--- config.mk ---
export PLATFORM = ihp-sg13g2
export DESIGN_NAME = image_uart_tx
export DESIGN_NICKNAME = d
export VERILOG_FILES = /design/src/rtl/downsample_pkg.sv /design/src/rtl/uart_tx_serializer.sv /design/src/rtl/image_uart_tx.sv
export SDC_FILE = /design/constraint.sdc
export NUM_CORES = 1
export LEC_CHECK = 0
export CORE_ASPECT_RATIO = 2
export CORE_MARGIN = 20
export CORE_UTILIZATION = 50
export CTS_CLUSTER_SIZE = 7
export DETAILED_ROUTE_END_ITERATION = 16
export DONT_BUFFER_PORTS = 1
export GPL_TIMING_DRIVEN = 0
export PLACE_DENSITY = 0.7
export SLEW_MARGIN = 0
export SYNTH_ARGS = -nofsm -noshare
export SYNTH_HDL_FRONTEND = slang
export SYNTH_SLANG_ARGS = --single-unit
export TNS_END_PERCENT = 100
--- constraint.sdc ---
create_clock -name clock -period 1.35 [get_ports clock]
set_input_delay 0.27 -clock clock [delete_from_list [all_inputs] [get_ports clock]]
set_output_delay 0.27 -clock clock [all_outputs]
set_load 0.01 [all_outputs]
--- src/rtl/downsample_pkg.sv ---
// Types and UART framing constants shared by the image link's transmit and receive ends.
package downsample_pkg;

   localparam int   UART_DATA_BITS = 8;
   localparam logic UART_IDLE      = 1'b1;
   localparam logic UART_START     = 1'b0;

   typedef enum logic [2:0] {
      ST_IDLE,
      ST_FETCH,
      ST_WAIT_MEM,
      ST_START,
      ST_DATA,
      ST_STOP,
      ST_DONE
   } tx_state_t;

   typedef enum logic [1:0] {
      SER_IDLE,
      SER_START,
      SER_DATA,
      SER_STOP
   } ser_phase_t;

endpackage

--- src/rtl/uart_tx_serializer.sv ---
// 8N1 frame serializer: a load pulse drives the start bit on tx from the next edge.
// Each bit is held CLKS_PER_BIT clocks and no new load is taken until the stop bit ends.
module uart_tx_serializer
   import downsample_pkg::*;
#(
   parameter int CLKS_PER_BIT = 434
) (
   input  logic                      clock,
   input  logic                      reset_n,
   input  logic                      load,
   input  logic [UART_DATA_BITS-1:0] byte_in,
   output logic                      tx,
   output logic                      ser_busy,
   output logic                      ser_done,
   output logic                      ser_bit_end,
   output logic                      ser_last_bit
);

   localparam int BAUD_W = (CLKS_PER_BIT > 1) ? $clog2(CLKS_PER_BIT) : 1;
   localparam int BIT_W  = $clog2(UART_DATA_BITS);
   localparam logic [BAUD_W-1:0] BAUD_LAST = BAUD_W'(CLKS_PER_BIT - 1);
   localparam logic [BIT_W-1:0]  BIT_LAST  = BIT_W'(UART_DATA_BITS - 1);

   ser_phase_t                phase_q, phase_d;
   logic [BAUD_W-1:0]         baud_q, baud_d;
   logic [BIT_W-1:0]          bit_q, bit_d;
   logic [UART_DATA_BITS-1:0] shift_q, shift_d;
   logic                      tx_q, tx_d;

   assign ser_bit_end  = (baud_q == BAUD_LAST);
   assign ser_busy     = (phase_q != SER_IDLE);
   assign ser_done     = (phase_q == SER_STOP) && ser_bit_end;
   assign ser_last_bit = (phase_q == SER_DATA) && (bit_q == BIT_LAST);
   assign tx           = tx_q;

   // The baud counter reloads exactly at every bit boundary, so bit edges never drift.
   always_comb begin
      phase_d = phase_q;
      baud_d  = baud_q;
      bit_d   = bit_q;
      shift_d = shift_q;
      tx_d    = tx_q;
      case (phase_q)
         SER_IDLE: begin
            tx_d = UART_IDLE;
            if (load) begin
               phase_d = SER_START;
               shift_d = byte_in;
               baud_d  = '0;
               bit_d   = '0;
               tx_d    = UART_START;
            end
         end
         SER_START: begin
            if (ser_bit_end) begin
               phase_d = SER_DATA;
               baud_d  = '0;
               tx_d    = shift_q[0];
            end else begin
               baud_d = baud_q + BAUD_W'(1);
            end
         end
         SER_DATA: begin
            if (ser_bit_end) begin
               baud_d = '0;
               if (bit_q == BIT_LAST) begin
                  phase_d = SER_STOP;
                  tx_d    = UART_IDLE;
               end else begin
                  bit_d   = bit_q + BIT_W'(1);
                  shift_d = {1'b0, shift_q[UART_DATA_BITS-1:1]};
                  tx_d    = shift_q[1];
               end
            end else begin
               baud_d = baud_q + BAUD_W'(1);
            end
         end
         SER_STOP: begin
            if (ser_bit_end) begin
               phase_d = SER_IDLE;
               baud_d  = '0;
            end else begin
               baud_d = baud_q + BAUD_W'(1);
            end
         end
         default: phase_d = SER_IDLE;
      endcase
   end

   always_ff @(posedge clock or negedge reset_n) begin
      if (!reset_n) begin
         phase_q <= SER_IDLE;
         baud_q  <= '0;
         bit_q   <= '0;
         shift_q <= '0;
         tx_q    <= UART_IDLE;
      end else begin
         phase_q <= phase_d;
         baud_q  <= baud_d;
         bit_q   <= bit_d;
         shift_q <= shift_d;
         tx_q    <= tx_d;
      end
   end

endmodule

--- src/rtl/image_uart_tx.sv ---
// Streams NUM_BYTES bytes from the result RAM (address 0 upward) out as 8N1 UART frames.
// Each byte costs 10*CLKS_PER_BIT+2 clocks; start_transmit is ignored while a transfer runs.
module image_uart_tx
   import downsample_pkg::*;
#(
   parameter int CLKS_PER_BIT = 434,
   parameter int NUM_BYTES    = 16384,
   parameter int ADDR_W       = 14
) (
   input  logic              clock,
   input  logic              reset_n,
   input  logic              start_transmit,
   output logic [ADDR_W-1:0] mem_addr,
   output logic              mem_rd_en,
   input  logic [7:0]        mem_data,
   output logic              tx,
   output logic              tx_busy,
   output logic              tx_done
);

   localparam logic [ADDR_W-1:0] LAST_IDX = ADDR_W'(NUM_BYTES - 1);

   tx_state_t         state_q, state_d;
   logic [ADDR_W-1:0] idx_q, idx_d;
   logic [ADDR_W-1:0] mem_addr_q, mem_addr_d;
   logic              mem_rd_en_q, mem_rd_en_d;
   logic              tx_busy_q, tx_busy_d;
   logic              tx_done_q, tx_done_d;
   logic              load;
   logic              ser_busy, ser_done, ser_bit_end, ser_last_bit;

   assign mem_addr  = mem_addr_q;
   assign mem_rd_en = mem_rd_en_q;
   assign tx_busy   = tx_busy_q;
   assign tx_done   = tx_done_q;

   // Strobes are computed one state ahead so that they are registered yet line up with FETCH/DONE.
   always_comb begin
      state_d     = state_q;
      idx_d       = idx_q;
      mem_addr_d  = mem_addr_q;
      mem_rd_en_d = 1'b0;
      tx_busy_d   = tx_busy_q;
      tx_done_d   = 1'b0;
      load        = 1'b0;
      case (state_q)
         ST_IDLE: begin
            tx_busy_d = 1'b0;
            if (start_transmit) begin
               idx_d       = '0;
               mem_addr_d  = '0;
               mem_rd_en_d = 1'b1;
               tx_busy_d   = 1'b1;
               state_d     = ST_FETCH;
            end
         end
         ST_FETCH:    state_d = ST_WAIT_MEM;
         ST_WAIT_MEM: begin
            load    = 1'b1;
            state_d = ST_START;
         end
         ST_START: begin
            if (ser_busy && ser_bit_end) state_d = ST_DATA;
         end
         ST_DATA: begin
            if (ser_bit_end && ser_last_bit) state_d = ST_STOP;
         end
         ST_STOP: begin
            if (ser_done) begin
               if (idx_q == LAST_IDX) begin
                  state_d   = ST_DONE;
                  tx_done_d = 1'b1;
               end else begin
                  idx_d       = idx_q + ADDR_W'(1);
                  mem_addr_d  = idx_q + ADDR_W'(1);
                  mem_rd_en_d = 1'b1;
                  state_d     = ST_FETCH;
               end
            end
         end
         ST_DONE: begin
            tx_busy_d = 1'b0;
            state_d   = ST_IDLE;
         end
         default: state_d = ST_IDLE;
      endcase
   end

   always_ff @(posedge clock or negedge reset_n) begin
      if (!reset_n) begin
         state_q     <= ST_IDLE;
         idx_q       <= '0;
         mem_addr_q  <= '0;
         mem_rd_en_q <= 1'b0;
         tx_busy_q   <= 1'b0;
         tx_done_q   <= 1'b0;
      end else begin
         state_q     <= state_d;
         idx_q       <= idx_d;
         mem_addr_q  <= mem_addr_d;
         mem_rd_en_q <= mem_rd_en_d;
         tx_busy_q   <= tx_busy_d;
         tx_done_q   <= tx_done_d;
      end
   end

   uart_tx_serializer #(
      .CLKS_PER_BIT (CLKS_PER_BIT)
   ) u_ser (
      .clock        (clock),
      .reset_n      (reset_n),
      .load         (load),
      .byte_in      (mem_data),
      .tx           (tx),
      .ser_busy     (ser_busy),
      .ser_done     (ser_done),
      .ser_bit_end  (ser_bit_end),
      .ser_last_bit (ser_last_bit)
   );

endmodule

==> summary.txt, run 1 <==
Floorplan
  – N_taps: 0
  – Cell Rows: 34
  – Die width: around 110 um
  – # IOs: 29
  – Total die area: 0.0183 mm^2
  – Effective utilization at floorplan: 51.9%
  – Core area: between 0.008 and 0.009 mm^2
  – Die Y: 172 um

Detailed routing
  – DR iter-0 viols: ~170
  – Drt wl/cell: 26.2 um
  – Final ANT Viol Nets: 0
  – Vias per std cell: 6.83
  – Via Count: about 2.3k
  – DRC violations left: 0
  – Drt pass-1 iters: 4
  – Total wire length: 9010 um

Synth
  – Seq/Total Area, Yosys: 48.0%
  – Yosys warning count: 1
  – FF+latch count, synth: 43
  – Netlist area before placement: 0.00439 mm^2
  – Mapped Cells: 273
  – Post-Syn Area per Cell: 16.1 um^2
  – Main synth FF type: dfrbpq_1
  – Synth top area share: between 40% and 50%
  – Top cells by area, synth: dfrbpq_1 (48%), o21ai_1 (8.3%), mux2_1 (5.8%)
  – Synthesized Nets: approximately 280
  – Leading area contributor after synthesis: dfrbpq_1
  – Count of cell types in the netlist: 31

STA
  – Slew @ Worst Pin: between 0.2 and 0.25 ns
  – Max Freq: roughly 770 MHz
  – PnR worst setup slack: between 0.04 and 0.05 ns
  – Worst Skew: between 0.007 and 0.008 ns
  – Final period util: around 97%
  – Setup violators final: 0
  – Final Hold Vio Count: 0
  – Max-fanout violation count: 0
  – Unrepaired setup endpoints after global routing: yes
  – Max-slew headroom: around nine tenths
  – Slew Viols, Final: 0
  – Hold WS: between 0.1 and 0.15 ns
  – Period minus WS final: 1.31 ns

Clocking
  – CTS max path bufs: 2
  – Root buffer cell: buf_4
  – Sink Count: 43
  – CTS tree: built
  – Cts hold-fix bufs: 0
  – CTS H-tree depth: 3
  – Worst-path clk slew: 0.05 ns
  – Clk Latency, worst-skew pair: about 0.23 ns
  – CTS Buf Count: 9

Layout
  – # diodes: 0
  – Util after Layout: about three fifths
  – Final std cell area, no fill: 0.00518 mm^2
  – FILL cells: about 450
  – Ratio of cells with drive above 1 in the final layout: approximately 17%
  – Nets: between 300 and 400
  – Synth-to-Final Area Change: 18.1%

Place
  – Buffers on Ports: 0
  – Placer Congestion: 0.475
  – DP Area: between 0.004 and 0.005 mm^2
  – Pre-CTS setup slack: -0.397 ns
  – HPWL after DPL: between 6000 and 7000 um

Global routing
  – GRT Resource Usage Total: approximately 7.1%
  – Initial antenna violation count: 0
  – Largest net degree at the start of global routing: 44
  – Vias in the first global route: between 2k and 2.5k
  – Global route overflow: 0
  – First-pass GRT wire length: about 14000 um

Pwr
  – Comb pwr share: around a quarter
  – Worst vdd ir: between 6 and 7 mV
  – Pwr per Cell Area: approximately 750 mW/mm^2
  – Net Switching: 994 uW
  – Sw Share: between 20% and 30%
  – Clock power share: 14.0%
  – Internal power: 2880 uW
  – Register share of total power: a little over 60%
  – Pleak: approximately 0.23 uW

Worst setup path
  – RR Startpoint: u_ser.baud_q[2]$_DFFE_PN0P_
  – Worst EP arrival: between 1 and 1.5 ns
  – Setup CP Type: reg -> reg
  – Worst-path maximum fanout: 8
  – Worst setup SP type: flip-flop
  – CP required: between 1 and 1.5 ns
  – Reg2reg path depth: 8
  – Critical R2R Capture: u_ser.shift_q[0]$_DFFE_PN0P_
  – CP Capture Type: flip-flop
  – Flop2flop setup slack: roughly 0.044 ns

Worst hold path
  – Worst Hold Class: in -> async

Status
  – Status: completed

Flow run
  – Max-capacitance violation count: 0
==> cells in the mapped netlist (4+ instances only) <==
cell type  number
dfrbpq_1       43
o21ai_1        40
a21oi_1        27
nand2_1        16
nand3_1        16
nor2_1         15
mux2_1         14
nor3_1         13
inv_1          12
buf_1          10
and2_1          9
nand4_1         8
a21o_1          6
nor4_1          5
or2_1           5
nand2b_1        4
nor2b_1         4
nor4_2          4
==> area by class of cell <==
| type | instances | area [um^2] | area share, % |
|---|---|---|---|
| Inverter | 14 | 79.8 | 1.54 |
| Sequential cell | 43 | 2140 | 41.2 |
| Clock buffer | 9 | 131 | 2.52 |
| Timing Repair Buffer | 60 | 553 | 10.7 |
| Buffer | 11 | 120 | 2.31 |
| Multi-Input combinational cell | 202 | 2130 | 41.2 |
| Clock inverter | 5 | 27.2 | 0.526 |
==> worst max-delay path, stage by stage (launching register included) <==
cell	delay [ns]
dfrbpq_2	0.20
or2_1	0.12
or4_1	0.21
buf_8	0.09
buf_16	0.07
o21ai_1	0.11
and2_2	0.14
buf_8	0.09
mux2_1	0.15
==> logic make-up after synthesis <==
group | after synthesis | synth area share (%)
and+or+nand+nor | 110 | 24.3
AOI/OAI and AO/OA | 76 | 16.5
DFF | 43 | 48.0
buffers and inverters | 28 | 4.68
muxes | 14 | 5.79
xor gates and xnor gates | 2 | 0.662
==> metrics by stage <==
step           total power [uW]  TNS (ns)  cells
6_report                   3870         0    344
5_1_grt                    4070   -0.0540    344
4_1_cts                    3800         0    322
3_5_place_dp               3150     -6.76    285
3_3_place_gp               3090     -1.25    273
2_1_floorplan              2910         0    273
==> metal layers <==
| layer | share of wire [%] | GRT usage, % | routed length (um) |
|---|---|---|---|
| Metal3 | 33 | 8.18 | 3010 |
| Metal4 | 12 | 1.62 | 1090 |
| Metal2 | 54 | 20.5 | 4910 |
| Metal5 | 0.067 | 0 | 6 |
==> flip-flops by register name, indices dropped and copies added, names as in the netlist <==
name / count
tx_done: 1
tx_busy: 1
u_ser.baud_q: 9
u_ser.phase_q: 2
state_q: 3
u_ser.bit_q: 3
mem_rd_en: 1
u_ser.shift_q: 8
u_ser.tx: 1
mem_addr: 14
==> what timing repair did <==
action                     4_1_cts  5_1_grt
resized for setup               30       17
pin swaps                       12       15
setup endpoints to repair       35       31
setup buffers                   24       25
==> layout by cell type (no fill, tap or decap), types with 3 or more instances in the layout <==
cell	instances
o21ai_1	40
dfrbpq_2	16
nor3_2	3
nand2b_1	4
buf_1	56
inv_1	17
nand4_1	8
buf_4	13
nor4_1	4
mux2_1	14
nor2b_1	4
and2_1	7
nor4_2	5
nand2_1	13
dfrbpq_1	27
a21o_1	5
buf_8	5
a21oi_1	26
or2_1	5
nand2_2	3
nor2_1	14
nand3b_1	3
or4_1	3
buf_2	5
nor3_1	10
nand3_1	16
==> power by group through the flow <==
stage | Sequential [uW] | Clock (uW) | Combinational, uW
2_1_floorplan | 2320 | 0 | 584
3_3_place_gp | 2380 | 0 | 715
3_5_place_dp | 2390 | 0 | 761
4_1_cts | 2350 | 555 | 891
5_1_grt | 2380 | 612 | 1080
6_report | 2350 | 541 | 979
==> worst max-delay path by stage <==
stage,startpoint,end,slack (ns),cells after the start
finish,u_ser.baud_q[2]$_DFFE_PN0P_,u_ser.shift_q[0]$_DFFE_PN0P_,0.04,8
global placement,u_ser.baud_q[5]$_DFFE_PN0P_,mem_addr[6]$_DFFE_PN0P_,-0.12,6
floorplan,u_ser.baud_q[5]$_DFFE_PN0P_,u_ser.shift_q[0]$_DFFE_PN0P_,0.08,7
CTS,u_ser.baud_q[3]$_DFFE_PN0P_,u_ser.shift_q[5]$_DFFE_PN0P_,0.003,9
detailed placement,u_ser.baud_q[5]$_DFFE_PN0P_,u_ser.shift_q[5]$_DFFE_PN0P_,-0.40,9
global route,state_q[2]$_DFFE_PN0P_,mem_addr[11]$_DFFE_PN0P_,-0.02,8
(Power assumes the default switching activity.)
==> run 2: changes to the inputs <==
RECOVER_POWER = 100   (was not set)
==> summary.txt, run 2 (synthesized netlist as in run 1, its figures left out) <==
Clocking
  – Sink Count: between 40 and 50
  – CTS Buf Count: 9
  – Worst-path clk slew: 0.05 ns
  – Clk Latency, worst-skew pair: roughly 0.23 ns
  – CTS tree: built
  – Root buffer cell: buf_4
  – CTS H-tree depth: 3
  – Cts hold-fix bufs: 0
  – CTS max path bufs: 2

STA
  – Final period util: between 90% and 100%
  – Slew Viols, Final: 0
  – PnR worst setup slack: around 0.042 ns
  – Slew @ Worst Pin: roughly 0.24 ns
  – Total negative slack: 0 ns
  – Worst Skew: between 0.007 and 0.008 ns
  – Max Freq: ~760 MHz
  – Period minus WS final: 1.31 ns
  – Max-fanout violation count: 0
  – Final Hold Vio Count: 0
  – Unrepaired setup endpoints after global routing: yes
  – Max-slew headroom: approximately 90%
  – Setup violators final: 0

Worst setup path
  – Setup CP Type: reg -> reg
  – Max incr delay on CP: roughly 0.21 ns
  – Critical Path Most Common Cell: buf_8
  – Crit path launch: u_ser.baud_q[2]$_DFFE_PN0P_
  – Critical-path cell list: or2_1, or4_1, buf_8, buf_16, o21ai_1, and2_2, buf_8, mux2_1
  – Worst Setup EP: u_ser.shift_q[0]$_DFFE_PN0P_
  – CP Capture Type: flip-flop
  – Reg2reg path depth: 8
  – Worst setup SP type: flip-flop
  – CP required: ~1.5 ns
  – Critical R2R Capture: u_ser.shift_q[0]$_DFFE_PN0P_
  – RR Startpoint: u_ser.baud_q[2]$_DFFE_PN0P_
  – Worst-path maximum fanout: 8
  – CP max-delay cell: or4_1
  – Flop2flop setup slack: 0.04 ns
  – Worst EP arrival: about 1.4 ns

Floorplan
  – # IOs: 29
  – Total die area: between 0.015 and 0.02 mm^2
  – Effective utilization at floorplan: 51.9%
  – Die width: about 110 um
  – N_taps: 0
  – Die Y: about 170 um
  – Cell Rows: 34
  – Core area: ~0.0085 mm^2

Layout
  – Commonest non-fill, non-tap cell in the layout: buf_1
  – Most frequent cells in the layout: buf_1 (57), o21ai_1 (40), dfrbpq_1 (29)
  – # diodes: 0
  – Final std cell area, no fill: 0.00517 mm^2
  – Nets: roughly 350
  – Util after Layout: 61.2%
  – FILL cells: 451
  – Ratio of cells with drive above 1 in the final layout: between 10% and 20%
  – Synth-to-Final Area Change: 18.0%
  – Largest register FFs: 14

Worst hold path
  – Worst Hold Class: in -> async

Detailed routing
  – Final ANT Viol Nets: 0
  – DR iter-0 viols: 164
  – Vias per std cell: 6.73
  – Via Count: 2315
  – DRC violations left: 0
  – Drt wl/cell: approximately 26 um
  – Drt pass-1 iters: 4
  – Total wire length: approximately 9000 um

Pwr
  – Pleak: between 0.2 and 0.25 uW
  – Pwr per Cell Area: approximately 750 mW/mm^2
  – Worst vdd ir: 6.26 mV

Place
  – HPWL after DPL: just over 6000 um
  – Pre-CTS setup slack: -0.397 ns
  – Buffers on Ports: 0
  – DP Area: approximately 0.0045 mm^2
  – Placer Congestion: between 0.4 and 0.5

Global routing
  – First-pass GRT wire length: roughly 14000 um
  – GRT Resource Usage Total: a little over 7%
  – Global route overflow: 0
  – Largest net degree at the start of global routing: between 40 and 50
  – Vias in the first global route: 2129
  – Initial antenna violation count: 0

Flow run
  – Max-capacitance violation count: 0

Status
  – Status: completed
## run 2: cell types whose count changed in the layout (fill, tap and decap cells not counted)
| cell | change |
|---|---|
| dfrbpq_1 | +2 |
| dfrbpq_2 | -2 |
| buf_1 | +1 |
| buf_2 | -1 |
## run 2: cell type report
class | instances | area, um^2 | area share, %
buffer | 11 | 120 | 2.31
multi-input combinational | 202 | 2130 | 41.2
inverter | 14 | 79.8 | 1.54
clock inverter | 5 | 27.2 | 0.526
clock buffer | 9 | 131 | 2.53
timing repair buffer | 60 | 552 | 10.7
sequential | 43 | 2130 | 41.2
## run 2: how the worst min path moves through the flow
| stage | from | end | slack, ns | cells after the start |
|---|---|---|---|---|
| floorplan | u_ser.bit_q[2]$_DFFE_PN0P_ | u_ser.bit_q[2]$_DFFE_PN0P_ | 0.26 | 2 |
| finish | reset_n | mem_addr[13]$_DFFE_PN0P_ | 0.14 | 0 |
| global placement | u_ser.bit_q[2]$_DFFE_PN0P_ | u_ser.bit_q[2]$_DFFE_PN0P_ | 0.28 | 2 |
| global route | reset_n | u_ser.baud_q[5]$_DFFE_PN0P_ | 0.13 | 0 |
| detailed placement | u_ser.bit_q[2]$_DFFE_PN0P_ | u_ser.bit_q[2]$_DFFE_PN0P_ | 0.28 | 2 |
| CTS | mem_data[7] | u_ser.shift_q[7]$_DFFE_PN0P_ | 0.13 | 2 |
## run 2: worst max-delay path, delay by kind of cell, from the launching register on
family / cells / cell delay [ns]
AND/OR/NAND/NOR: 3 / 0.47
buffers and inverters: 3 / 0.25
flip-flops: 1 / 0.20
multiplexers: 1 / 0.15
AO/OA/AOI/OAI: 1 / 0.11
## run 2: metrics by stage
| stage | total power (uW) | hold slack [ns] | cells |
|---|---|---|---|
| CTS | 3800 | 0.127 | 322 |
| global placement | 3090 | 0.280 | 273 |
| global route | 4070 | 0.126 | 344 |
| finish | 3870 | 0.138 | 344 |
| floorplan | 2910 | 0.262 | 273 |
| detailed placement | 3150 | 0.279 | 285 |
## run 2: what timing repair did
| action | in CTS | in global routing |
|---|---|---|
| setup endpoints to repair | 35 | 31 |
| resized for setup | 30 | 17 |
| cloned | 0 | 0 |
| setup buffers | 24 | 25 |
| pin swaps | 12 | 15 |
## run 2: metal layers
metal / global-route usage (%) / share of wire [%] / up-vias / wire, um
Metal1: - / - / 1157 / -
Metal2: 20.5 / 56 / 1033 / 5040
Metal3: 8.18 / 33 / 121 / 2990
Metal4: 1.62 / 11 / 4 / 970
Metal5: 0 / 0.033 / - / 3
## run 2: power breakdown
group,total [uW],switching [uW],internal [uW]
logic,975,541,433
clock network,542,286,256
registers,2350,168,2190
==> run 3: changes to the inputs <==
REMOVE_ABC_BUFFERS = 1   (was not set)
==> summary.txt, run 3 (synthesized netlist as in run 1, its figures left out) <==
Layout
  – Commonest non-fill, non-tap cell in the layout: buf_1
  – Post-Layout Cell Count: 332
  – Synth-to-Final Area Change: 14.9%
  – # diodes: 0
  – Most frequent cells in the layout: buf_1 (43), o21ai_1 (40), dfrbpq_1 (31)
  – Ratio of cells with drive above 1 in the final layout: 16.9%
  – Nets: 340
  – Util after Layout: approximately 60%
  – FILL cells: 451
  – Final std cell area, no fill: 0.00504 mm^2
  – Largest register FFs: 14
  – Reg area: about 0.0021 mm^2
  – Combined area of the multi-input logic cells: 0.00213 mm^2

Global routing
  – Largest net degree at the start of global routing: between 40 and 50
  – Global route overflow: 0
  – GRT Resource Usage Total: slightly below 7%
  – Vias in the first global route: between 2k and 2.5k
  – Initial antenna violation count: 0
  – First-pass GRT wire length: 13400 um

Worst setup path
  – Worst-path maximum fanout: 8
  – CP required: 1.47 ns
  – Worst EP arrival: between 1 and 1.5 ns
  – Crit path launch: u_ser.baud_q[2]$_DFFE_PN0P_
  – RR Startpoint: u_ser.baud_q[2]$_DFFE_PN0P_
  – Worst setup SP type: flip-flop
  – Setup CP Type: reg -> reg
  – CP Capture Type: flip-flop

STA
  – Hold WS: about 0.14 ns
  – Slew Viols, Final: 0
  – Final Hold Vio Count: 0
  – Max-fanout violation count: 0
  – Setup violators final: 0
  – Max Freq: 774 MHz
  – Period minus WS final: between 1 and 1.5 ns
  – Final period util: a little over nine tenths
  – Worst Skew: around 0.006 ns
  – Unrepaired setup endpoints after global routing: yes
  – Max-slew headroom: about nine tenths
  – Slew @ Worst Pin: between 0.2 and 0.25 ns

Status
  – Status: completed

Clocking
  – Sink Count: 43
  – CTS tree: built
  – CTS Buf Count: 9
  – Worst-path clk slew: around 0.050 ns
  – Root buffer cell: buf_4
  – CTS H-tree depth: 3
  – CTS max path bufs: 2
  – Cts hold-fix bufs: 0
  – Clk Latency, worst-skew pair: between 0.2 and 0.25 ns

Floorplan
  – Effective utilization at floorplan: roughly half
  – Core area: approximately 0.0085 mm^2
  – Die width: approximately 110 um
  – Total die area: between 0.015 and 0.02 mm^2
  – N_taps: 0
  – Die Y: ~170 um
  – # IOs: 29
  – Cell Rows: 34

Place
  – Placer Congestion: between 0.4 and 0.5
  – HPWL after DPL: between 6000 and 7000 um
  – Placed insts: around 270
  – DP Area: about 0.0044 mm^2
  – Buffers on Ports: 0

Detailed routing
  – Final ANT Viol Nets: 0
  – Drt pass-1 iters: 4
  – DR iter-0 viols: between 150 and 200
  – Via Count: between 2k and 2.5k
  – Vias per std cell: about 7
  – DRC violations left: 0
  – Total wire length: about 9000 um
  – Drt wl/cell: 26.5 um

Flow run
  – Max-capacitance violation count: 0

Pwr
  – Total chip power: roughly 3800 uW
  – Pleak: 0.238 uW
  – Pwr per Cell Area: 763 mW/mm^2
  – Worst vdd ir: about 10 mV

Worst hold path
  – Worst Hold Class: in -> async
run 3: cell types whose count changed in the layout (fill, tap and decap cells not counted), sizes merged:
cell,delta
buf,-12
run 3: what timing repair did:
item / 4_1_cts / 5_1_grt
endpoints found under the setup margin: 28 / 33
resized for setup: 21 / 21
setup buffers: 20 / 26
pin swaps: 10 / 9
run 3: metal layers:
layer	wire length (um)	share of wire (%)	vias up	GRT usage [%]
Metal5	0	0	-	0
Metal4	467	5.3	0	0.270
Metal3	3070	35	93	8.20
Metal2	5260	60	1092	20.6
Metal1	-	-	1134	-
run 3: cell type report:
cell class | count | share of cell area (%)
Clock buffer | 9 | 2.59
Multi-Input combinational cell | 202 | 42.4
Timing Repair Buffer | 59 | 10.7
Clock inverter | 5 | 0.540
Inverter | 14 | 1.59
Sequential cell | 43 | 42.3
run 3: report_power, final:
| group | internal (uW) | switching, uW |
|---|---|---|
| logic | 407 | 499 |
| clock network | 256 | 297 |
| registers | 2190 | 195 |
| total | 2850 | 991 |
run 3: critical path: stages, from the launching register on:
cell	delay [ns]
dfrbpq_2	0.21
or2_1	0.12
or4_1	0.24
buf_8	0.10
o21ai_1	0.12
and2_2	0.15
buf_8	0.09
mux2_1	0.16
run 3: worst paths after layout:
check	to	slack, ns	cells past startpoint
min in group clock	u_ser.shift_q[7]$_DFFE_PN0P_	0.14	2
min reg2reg	u_ser.bit_q[2]$_DFFE_PN0P_	0.29	2
max in group asynchronous	mem_addr[7]$_DFFE_PN0P_	1.17	0
max	u_ser.shift_q[0]$_DFFE_PN0P_	0.06	7
min	u_ser.shift_q[4]$_DFFE_PN0P_	0.14	0
max reg2reg	u_ser.shift_q[0]$_DFFE_PN0P_	0.06	7
run 3: stage by stage:
stage,worst slack [ns],setup TNS [ns]
after floorplan,0.00113,0
after global placement,-0.447,-6.54
after detailed placement,-0.412,-7.13
after CTS,0.00699,0
after global routing,-0.00800,-0.0154
final,0.0580,0
